### src/rtl/data_ram_arbiter.sv
// rtl/data_ram_arbiter.sv - two-port round-robin arbiter in front of a single-port data RAM
module data_ram_arbiter #(
    parameter int DW    = 16,
    parameter int AW    = 16,
    parameter int DEPTH = 256
) (
    input  logic          CLK,
    input  logic          RST,
    input  logic          req0,
    input  logic          req1,
    input  logic          we0,
    input  logic          we1,
    input  logic [AW-1:0] addr0,
    input  logic [AW-1:0] addr1,
    input  logic [DW-1:0] wdata0,
    input  logic [DW-1:0] wdata1,
    output logic          gnt0,
    output logic          gnt1,
    output logic          ack0,
    output logic          ack1,
    output logic [DW-1:0] rdata,
    output logic          err,
    output logic [AW-1:0] ram_addr,
    output logic          ram_we,
    output logic [DW-1:0] ram_din,
    input  logic [DW-1:0] ram_dout
);

    typedef enum logic [1:0] {IDLE, ACCESS, DONE} state_t;

    localparam logic [AW:0] DEPTH_LIM = (AW+1)'(DEPTH);

    state_t state;
    state_t nextState;
    logic   weLatched;
    logic   prio;       // 0: port 0 wins a tie, 1: port 1 wins a tie
    logic   pick1;
    logic   inRange;

    assign pick1   = req1 & (~req0 | prio);
    assign inRange = ({1'b0, ram_addr} < DEPTH_LIM);
    assign ram_we  = (state == ACCESS) & weLatched & inRange;

    always_ff @(posedge CLK or posedge RST) begin
        if (RST) begin
            state <= IDLE;
        end else begin
            state <= nextState;
        end
    end

    always_comb begin
        nextState = state;
        case (state)
            IDLE:    if (req0 | req1) nextState = ACCESS;
            ACCESS:  nextState = DONE;
            DONE:    nextState = IDLE;
            default: nextState = IDLE;
        endcase
    end

    always_ff @(posedge CLK or posedge RST) begin
        if (RST) begin
            gnt0      <= 1'b0;
            gnt1      <= 1'b0;
            ack0      <= 1'b0;
            ack1      <= 1'b0;
            err       <= 1'b0;
            rdata     <= '0;
            ram_addr  <= '0;
            ram_din   <= '0;
            weLatched <= 1'b0;
            prio      <= 1'b0;
        end else begin
            case (state)
                IDLE: begin
                    if (req0 | req1) begin
                        if (pick1) begin
                            ram_addr  <= addr1;
                            ram_din   <= wdata1;
                            weLatched <= we1;
                            gnt1      <= 1'b1;
                            prio      <= 1'b0;
                        end else begin
                            ram_addr  <= addr0;
                            ram_din   <= wdata0;
                            weLatched <= we0;
                            gnt0      <= 1'b1;
                            prio      <= 1'b1;
                        end
                    end
                end
                ACCESS: begin
                    // ram_dout is sampled before the RAM applies this edge's write
                    rdata <= inRange ? ram_dout : '0;
                    err   <= ~inRange;
                    ack0  <= gnt0;
                    ack1  <= gnt1;
                end
                DONE: begin
                    gnt0 <= 1'b0;
                    gnt1 <= 1'b0;
                    ack0 <= 1'b0;
                    ack1 <= 1'b0;
                    err  <= 1'b0;
                end
                default: begin
                    gnt0 <= 1'b0;
                    gnt1 <= 1'b0;
                end
            endcase
        end
    end

endmodule

### config.mk
export PLATFORM = ihp-sg13g2
export DESIGN_NAME = data_ram_arbiter
export DESIGN_NICKNAME = d
export VERILOG_FILES = /design/src/rtl/data_ram_arbiter.sv
export SDC_FILE = /design/constraint.sdc
export NUM_CORES = 1
export LEC_CHECK = 0
export BUFFER_PORTS_ARGS = -buffer_cell sg13g2_buf_2
export CAP_MARGIN = 40
export CORE_MARGIN = 20
export CORE_UTILIZATION = 40
export DETAILED_ROUTE_END_ITERATION = 6
export PLACE_DENSITY = 0.67
export SLEW_MARGIN = 10
export SYNTH_ARGS = -nofsm -noshare
export SYNTH_HDL_FRONTEND = slang
export SYNTH_SLANG_ARGS = --single-unit
### constraint.sdc
create_clock -name CLK -period 1.7 [get_ports CLK]
set_clock_uncertainty 0.1 [all_clocks]
set_input_delay 0.085 -clock CLK [delete_from_list [all_inputs] [get_ports CLK]]
set_output_delay 0.085 -clock CLK [all_outputs]
set_load 0.02 [all_outputs]
==> results of run 1 <==
==> power by group through the flow <==
stage                     Clock, mW  Combinational, mW  Sequential (mW)
after floorplan                   0              0.881             2.88
after global placement            0               1.67             2.68
after detailed placement          0               1.69             2.69
after CTS                      1.15               2.35             2.68
after global routing           1.22               2.60             2.72
final                          1.13               2.39             2.68
==> critical path, stage by stage, from the launching register on <==
cell,delay (ns)
dfrbpq_1,0.20
nand2b_2,0.18
buf_1,0.17
buf_1,0.17
a221oi_1,0.20
a22oi_1,0.10
dlygate4sd3_1,0.40
==> state kept, by name (all words and copies together), names as in the netlist <==
register   count
ram_addr      16
ram_din       16
rdata         16
state          2
ack0           1
ack1           1
err            1
gnt0           1
gnt1           1
prio           1
weLatched      1
==> kinds of logic after synthesis <==
logic type	share of synthesized area, %
and+or+nand+nor	12.9
AOI/OAI and AO/OA	24.7
DFF	51.0
xor gates and xnor gates	0.265
buffers and inverters	11.2
==> synth_stat cells, drive strengths merged <==
master / n
a21o: 1
nand3b: 1
o21ai: 50
dfrbpq: 57
nor2b: 1
and2: 34
nand2b: 3
nand2: 34
nor2: 2
or2: 2
nor3: 1
nor4: 2
inv: 41
a22oi: 35
xnor2: 1
buf: 34
a21oi: 3
a221oi: 33
==> placed cells by master (no fill, tap or decap) <==
cell / instances
buf_1: 56
nand2_1: 32
nor3_2: 1
and2_1: 34
buf_8: 16
nor2b_2: 1
nand2_2: 2
xnor2_1: 1
nand3b_1: 1
a21o_1: 1
a21oi_1: 3
buf_2: 145
o21ai_1: 50
nand2b_2: 1
nor4_2: 2
or2_2: 1
inv_2: 1
nand2b_1: 2
dlygate4sd3_1: 85
nor2_1: 2
a22oi_1: 35
a221oi_1: 33
inv_1: 47
buf_4: 2
or2_1: 1
dfrbpq_1: 57
==> layout make-up <==
type	instances	area (sq um)	share of cell area, %
Multi-Input combinational cell	203	2080	24.1
Timing Repair Buffer	287	3120	36.1
Clock inverter	7	38.1	0.440
Sequential cell	57	2790	32.3
Inverter	41	225	2.60
Clock buffer	17	392	4.53
==> per-layer routing <==
| metal | vias up | track usage, % | wire, microns |
|---|---|---|---|
| Metal5 | - | 0 | 0 |
| Metal4 | 0 | 0 | 526 |
| Metal3 | 91 | 14.1 | 7280 |
| Metal2 | 1527 | 22.4 | 8230 |
| Metal1 | 1775 | - | - |
==> per-stage QoR <==
step                      total power, mW  hold slack, ns  cells  area [sq um]  worst slack (ns)
after global placement               4.35           0.156    503          6820             0.495
after CTS                            6.18           0.173    612          8640            0.0987
final                                6.20           0.183    612          8650            0.0568
after global routing                 6.53           0.170    612          8650            0.0131
after detailed placement             4.38           0.161    503          6820             0.477
after floorplan                      3.76          0.0899    335          5480             0.308
==> path summary, 6_finish.rpt <==
kind	from	slack [ns]	cells past startpoint	endpoint
worst max-delay path	prio	0.06	6	ram_din[6]
worst min-delay path	rdata[2]	0.18	2	rdata[2]
worst max register to register	prio	0.06	6	ram_din[6]
worst min register to register	rdata[2]	0.18	2	rdata[2]
max in group asynchronous	RST	0.56	5	rdata[12]
min in group asynchronous	RST	0.35	3	ram_addr[7]
==> what timing repair did <==
item	in CTS	in global routing
hold buffers	85	0
gates resized for setup	0	4
setup endpoints to repair	0	13
hold endpoints to repair	54	0
==> impl_metrics.yaml, run 1 <==
synthesis:
  postSynthAreaPerCell_sq_um: 16.4
  syn_inst: 335
  synth_seq_cells: 57
  synth_top_area_share_pct: 51.0
  syn_nets: 421
  synth.area.top_cells: "dfrbpq_1, a221oi_1, o21ai_1"
  synth_largest_area_cell: "dfrbpq_1"
  synth-seq-area-share_pct: 51.0
  ys_warn_count: 1
  synth_area_sq_um: 5480
  yosysUniqueCellTypes: 24
timing:
  max_freq_mhz: 609
  slew_violations: 0
  finalCriticalPeriod_ns: 1.64
  tightest_slew_ns: 0.255
  fin_crit_sh_pct: 96.7
  report.final.setup_viol: 0
  drv_fanout: 1
  rsz0062_at_grt: "no"
  hold_violations: 0
  setup_tns_ns: 0
  max_slew_margin_pct: 89.8
grt:
  grt_pass1_wl_mm: 24.1
  grt_pass1_vias: 3677
  grt_start_max_net_pins: 17
  overflow: 0
  grtUsageTotal_pct: 8.88
  grt_antenna_before_repair: 0
placed_design:
  gp_congestion: 0.580
  hpwlAfterDp_mm: 11.9
  io_buffers: 139
die:
  io_pins: 140
  nWellTaps: 0
  die_w_microns: 157
  placementRows: 30
  initial_core_util_pct: 41.4
  coreArea_sq_um: 13200
  fp.dieH_microns: 157
  die_area_sq_um: 24700
power:
  pwr-share-comb_pct: 38.6
  power.density_nw_per_um2: 716
  swShare_pct: 28.1
  vdd_drop_max_mv: 9.26
  leakage_nw: 356
  p_seq_share_pct: 43.2
  clockPowerShare_pct: 18.2
  switchingPower_mw: 1.74
  power.internal_mw: 4.46
clocking:
  cts-root-buf: "buf_4"
  htree_levels: 4
  cts_buffers: 17
  clock_sinks: 57
  cts_tree: "built"
  clock_path_buffers: 2
  postCtsSetupBuffers: 0
  clkLatencyLatePin_ns: 0.33
  clk_pin_slew_worst_paths_ns: 0.03
final_layout:
  syn_to_final_growth_pct: 57.9
  num_antenna_cells: 0
  fillCellCount: 674
  drive_above_1_share_pct: 28.1
  layout.nets: 693
  utilization_pct: 65.4
detailed_routing:
  post-route-drc-count: 0
  drtIter0Drc: 252
  antenna_left: 0
  avgRoutedWirePerCell_microns: 26.2
  drt_wl_total_mm: 16.0
  drtPass1Iterations: 5
  via_per_inst: 5.54
  vias: 3393
run:
  maxCapViolCount: 0
setup_path:
  cp_max_fo: 8
  crit_arrival_ns: 1.76
  critical_path_class: "register to register"
  worst_ep_required_time_ns: 1.82
  cp-end-kind: "register"
  crit_path_start_kind: "register"
outcome:
  outcome: "finished, violations left"
  violations: "fanout limit"
min_path:
  hold_path.class: "register to register"
No activity file was read; power rests on OpenSTA's default activity.
==> run 2: changes to the inputs <==
--- a/config.mk
+++ b/config.mk
@@ -11,4 +11,5 @@
 export CORE_UTILIZATION = 40
 export DETAILED_ROUTE_END_ITERATION = 6
+export GPL_TIMING_DRIVEN = 0
 export PLACE_DENSITY = 0.67
 export SLEW_MARGIN = 10
==> constraint.sdc (replaced) <==
create_clock -name CLK -period 1.7 [get_ports CLK]
set_clock_uncertainty 0.1 [all_clocks]
set_input_delay 0.34 -clock CLK [delete_from_list [all_inputs] [get_ports CLK]]
set_output_delay 0.34 -clock CLK [all_outputs]
set_load 0.02 [all_outputs]
==> run 2 against run 1 <==
Compared with the run above: the run still ends with fanout limit unresolved; cell count shrank 8.8%; worst hold slack lost 0.10 ns; clock power is essentially flat; sequential power is essentially flat; critical path depth grew 10; worst setup slack gained 0.041 ns; register-to-register slack gained 0.04 ns; die area is the same; flip-flop and latch count is the same; combinational power shrank 21%; fmax grew 2.6%; wire length shrank 3.0%; critical path type unchanged; highest routed layer unchanged.
==> impl_metrics.yaml, run 2 (synthesis gave the netlist of run 1 again) <==
timing:
  rsz0062_at_grt: "no"
  max_freq_mhz: 624
  hold_violations: 0
  fin_crit_sh_pct: 94.2
  report.final.setup_viol: 0
  slew_violations: 0
  finalCriticalPeriod_ns: 1.60
  fin_ws_ns: 0.0981
  max_slew_margin_pct: 89.9
  tightest_slew_ns: 0.252
  drv_fanout: 1
die:
  placementRows: 30
  nWellTaps: 0
  fp.dieH_microns: 157
  coreArea_sq_um: 13200
  io_pins: 140
  die_area_sq_um: 24700
  initial_core_util_pct: 41.4
  die_w_microns: 157
setup_path:
  worst_ep_required_time_ns: 1.82
  critPathLaunch: "ram_addr[8]"
  rr_startpoint: "ram_addr[8]"
  cp-end-kind: "register"
  ff2ff_setup_slack_ns: 0.1
  path_cells: "nor4_2 -> nand2_2 -> buf_8 -> buf_1 -> buf_1 -> buf_1 -> buf_1 -> buf_1 -> buf_1 -> buf_1 -> buf_1 -> buf_1 -> buf_1 -> buf_1 -> buf_1 -> a21o_1"
  reg2regPathDepth: 16
  cp_max_fo: 8
  worst_r2r_endpoint: "err"
  crit_arrival_ns: 1.72
  crit_top_cell: "buf_1"
  endpoint: "err"
  cp_top_family: "buffers and inverters"
  max_stage_delay_ns: 0.19
  cp_slowest_cell: "dfrbpq_2"
  crit_buf_inv: 13
  crit_path_start_kind: "register"
  critical_path_class: "register to register"
  path_depth: 16
grt:
  grt_antenna_before_repair: 0
  grt_pass1_wl_mm: 23.0
  overflow: 0
  grt_start_max_net_pins: 17
  grt_pass1_vias: 3399
  grtUsageTotal_pct: 8.57
power:
  p_total_mw: 5.70
  leakage_nw: 396
  power.density_nw_per_um2: 742
  vdd_drop_max_mv: 14.2
clocking:
  cts-root-buf: "buf_4"
  holdBufCountCts: 0
  cts_tree: "built"
  htree_levels: 4
  clkLatencyLatePin_ns: 0.33
  clock_path_buffers: 2
  clk_pin_slew_worst_paths_ns: 0.03
  cts_buffers: 17
  clock_sinks: 57
detailed_routing:
  drt_wl_total_mm: 15.5
  drtIter0Drc: 156
  drtPass1Iterations: 4
  avgRoutedWirePerCell_microns: 27.9
  post-route-drc-count: 0
  via_per_inst: 5.72
  antenna_left: 0
  vias: 3189
final_layout:
  syn_to_final_growth_pct: 40.1
  mostFrequentLayoutCells: "buf_2, buf_1, o21ai_1, dfrbpq_1, inv_1"
  layout.nets: 639
  fin_cells: 558
  utilization_pct: 58.0
  num_antenna_cells: 0
  drive_above_1_share_pct: 36.2
  fillCellCount: 747
  reg_top3: "ram_addr x16, ram_din x16, rdata x16"
  fin_area_sq_um: 7670
  layout_commonest_cell: "buf_2"
min_path:
  hold_path.class: "primary input to register"
placed_design:
  hpwlAfterDp_mm: 12.3
  gp_congestion: 0.578
  placed_area_sq_um: 7040
  dpl_worst_slack_ns: 0.0226
  io_buffers: 138
  dpl.cell_count: 515
run:
  maxCapViolCount: 0
outcome:
  violations: "fanout limit"
  outcome: "finished, violations left"
==> run 2: final cells by class <==
cell class / instances / area (sq um) / area share (%)
clock buffers: 17 / 392 / 5.11
inverters: 41 / 225 / 2.93
flip-flops and latches: 57 / 2810 / 36.6
clock inverters: 7 / 38.1 / 0.496
multi-input cells: 203 / 2070 / 27.0
repair buffers: 200 / 1770 / 23.1
plain buffers: 33 / 367 / 4.78
==> run 2: per-layer routing <==
metal	track usage, %	part of all wire, %	vias to the layer above	routed length, microns
Metal2	20.1	48	1454	7530
Metal5	0	0	-	0
Metal3	14.8	49	65	7590
Metal4	0	2.8	0	433
Metal1	-	-	1670	-
==> run 2: stage by stage <==
stage / hold WS, ns / TNS (ns)
detailed placement: 0.176 / 0
floorplan: 0.169 / 0
global route: 0.0565 / 0
CTS: 0.0665 / 0
finish: 0.0813 / 0
global placement: 0.170 / -23.29
==> run 2: worst min path at each step <==
stage	from	end	slack (ns)	depth (start not counted)
5_1_grt	ram_dout[2]	rdata[2]	0.06	3
3_5_place_dp	rdata[6]	rdata[6]	0.18	2
3_3_place_gp	rdata[6]	rdata[6]	0.17	2
4_1_cts	ram_dout[8]	rdata[8]	0.07	3
2_1_floorplan	prio	prio	0.17	2
6_report	ram_dout[8]	rdata[8]	0.08	3
==> run 2: report_power, final <==
part / switching (mW) / internal (mW)
Clock: 0.413 / 0.720
Sequential: 0.183 / 2.49
Combinational: 1.09 / 0.806
Total: 1.68 / 4.01
==> run 2: worst reg2reg max path: cells and delay by family (launching register included) <==
family	cells	stage delay (ns)
flops	1	0.19
buf+inv	13	0.84
simple gates	2	0.24
compound gates	1	0.11
==> run 2: repair_timing <==
item	in CTS	in global routing
setup buffers	1	19
setup endpoints to repair	1	1
hold endpoints to repair	0	0
gates resized for setup	10	11
cloned	0	0
pin swaps	2	4
==> run 3: changes to the inputs <==
--- a/config.mk
+++ b/config.mk
@@ -9,8 +9,8 @@
 export CAP_MARGIN = 40
 export CORE_MARGIN = 20
-export CORE_UTILIZATION = 40
+export CORE_UTILIZATION = 46
 export DETAILED_ROUTE_END_ITERATION = 6
 export GPL_TIMING_DRIVEN = 0
-export PLACE_DENSITY = 0.67
+export PLACE_DENSITY = 0.76
 export SLEW_MARGIN = 10
 export SYNTH_ARGS = -nofsm -noshare
==> constraint.sdc (replaced) <==
create_clock -name CLK -period 1.7 [get_ports CLK]
set_clock_uncertainty 0.1 [all_clocks]
set_input_delay 0.17 -clock CLK [delete_from_list [all_inputs] [get_ports CLK]]
set_output_delay 0.17 -clock CLK [all_outputs]
set_load 0.02 [all_outputs]
==> run 3 against run 2 <==
Compared with the run above: the run still ends with fanout limit unresolved; non-clock buffer count increased by 31; fmax up 0.28%; flip-flop and latch count did not move; utilization rose by 14 points; cell count increased by 5.6%; clock power about the same; via count is 7.0% higher; critical path type is now register to output pin.
==> impl_metrics.yaml, run 3 (synthesis gave the netlist of run 1 again) <==
timing:
  fin_crit_sh_pct: 94.0
  slew_violations: 0
  max_freq_mhz: 626
  tightest_slew_ns: 0.245
  drv_fanout: 1
  setup_tns_ns: 0
  rsz0062_at_grt: "no"
  max_slew_margin_pct: 90.2
  report.final.setup_viol: 0
  finalCriticalPeriod_ns: 1.60
  hold_violations: 0
power:
  p_seq_share_pct: 46.7
  clockPowerShare_pct: 19.6
  switchingPower_mw: 1.70
  pwr-share-comb_pct: 33.8
  swShare_pct: 29.7
  p_total_mw: 5.73
  power.internal_mw: 4.02
  power.density_nw_per_um2: 691
  leakage_nw: 274
  vdd_drop_max_mv: 9.64
detailed_routing:
  avgRoutedWirePerCell_microns: 27.6
  wl_metal3_mm: 7.27
  via_per_inst: 5.79
  drtIter0Drc: 242
  vias: 3412
  dr_wl_metal4_microns: 724
  drt_wl_total_mm: 16.3
  antenna_left: 0
  post-route-drc-count: 0
  wl_metal2_mm: 8.29
  drtPass1Iterations: 4
grt:
  grt_antenna_before_repair: 0
  overflow: 0
  grt_start_max_net_pins: 17
  grt_pass1_vias: 3578
  grtUsageTotal_pct: 10.1
  grt_pass1_wl_mm: 24.7
placed_design:
  dpl.cell_count: 516
  io_buffers: 138
  gp_congestion: 0.561
  hpwlAfterDp_mm: 12.1
die:
  die_area_sq_um: 22200
  fp.dieH_microns: 149
  coreArea_sq_um: 11500
  placementRows: 28
  io_pins: 140
  die_w_microns: 149
  initial_core_util_pct: 47.5
  nWellTaps: 0
setup_path:
  critical_path_class: "register to output pin"
  cp-end-kind: "output pin"
  crit_path_start_kind: "register"
  cp_max_fo: 8
  worst_ep_required_time_ns: 1.43
  crit_arrival_ns: 1.33
final_layout:
  fin_cells: 589
  syn_to_final_growth_pct: 51.2
  reg_top3: "ram_addr x16, ram_din x16, rdata x16"
  mostFrequentLayoutCells: "buf_2, dfrbpq_1, o21ai_1, dlygate4sd3_1, inv_1"
  fillCellCount: 546
  layout.nets: 670
  num_antenna_cells: 0
  layout_commonest_cell: "buf_2"
  drive_above_1_share_pct: 32.8
clocking:
  postCtsSetupBuffers: 0
  clkLatencyLatePin_ns: 0.33
  htree_levels: 4
  cts-root-buf: "buf_4"
  clock_sinks: 57
  cts_tree: "built"
  clk_pin_slew_worst_paths_ns: 0.03
  clock_path_buffers: 2
  cts_buffers: 17
outcome:
  violations: "fanout limit"
  outcome: "finished, violations left"
min_path:
  hold_path.class: "primary input to register"
run:
  maxCapViolCount: 0
-- run 3: cell types whose count changed in the layout (fill, tap and decap cells not counted) --
cell / before / now
dlygate4sd3_1: 0 / 49
dfrbpq_1: 48 / 57
dfrbpq_2: 9 / 0
buf_1: 64 / 46
buf_16: 1 / 0
buf_4: 4 / 3
buf_2: 159 / 161
-- run 3: critical path, cell delays in order, from the launching register on --
cell,delay [ns]
dfrbpq_1,0.20
nor4_2,0.19
nand2_2,0.10
buf_4,0.11
buf_8,0.08
buf_2,0.12
nor3_2,0.08
buf_2,0.12
-- run 3: path summary, 6_finish.rpt --
path,startpoint,endpoint,slack [ns],cells after the start
min in group asynchronous,RST,ram_addr[9],0.26,4
max,ram_addr[8],ram_we,0.10,7
max reg2reg,state[1],rdata[6],0.42,8
min reg2reg,rdata[11],rdata[11],0.18,2
min,addr1[1],ram_addr[1],0.05,4
max in group asynchronous,RST,rdata[14],0.92,5
-- run 3: power by group through the flow --
stage               clock, mW  sequential (mW)  combinational, mW
detailed placement          0             2.67               1.86
global placement            0             2.68               1.72
global route             1.19             2.72               2.11
CTS                      1.13             2.67               1.92
floorplan                   0             2.88              0.881
finish                   1.12             2.67               1.93
-- run 3: per-layer routing --
metal   track usage [%]  part of all wire [%]
Metal2             25.9                    51
Metal3             15.7                    45
Metal4           0.0632                   4.4
Metal5                0                     0
-- run 3: layout make-up --
cell class              count  area, sq um  area share [%]
plain buffers              34          388            4.69
repair buffers            230         2380            28.7
flip-flops and latches     57         2790            33.7
multi-input cells         203         2070            25.0
clock buffers              17          392            4.73
inverters                  41          225            2.72
clock inverters             7         38.1           0.460
-- run 3: per-stage QoR --
stage	util [%]	setup WS (ns)	area (sq um)	hold slack, ns
2_1_floorplan	-	0.223	5480	0.169
3_3_place_gp	58.4	-0.216	6730	0.170
3_5_place_dp	61.1	0.232	7040	0.174
4_1_cts	71.8	0.000309	8280	0.0382
5_1_grt	71.9	0.00218	8290	0.0347
6_report	71.9	0.103	8290	0.0517
-- run 3: repair_timing --
| item | CTS | global route |
|---|---|---|
| pin swaps | 0 | 1 |
| setup endpoints to repair | 1 | 1 |
| gates cloned | 0 | 0 |
| hold endpoints to repair | 49 | 0 |
| gates resized for setup | 2 | 3 |
| hold buffers | 49 | 0 |
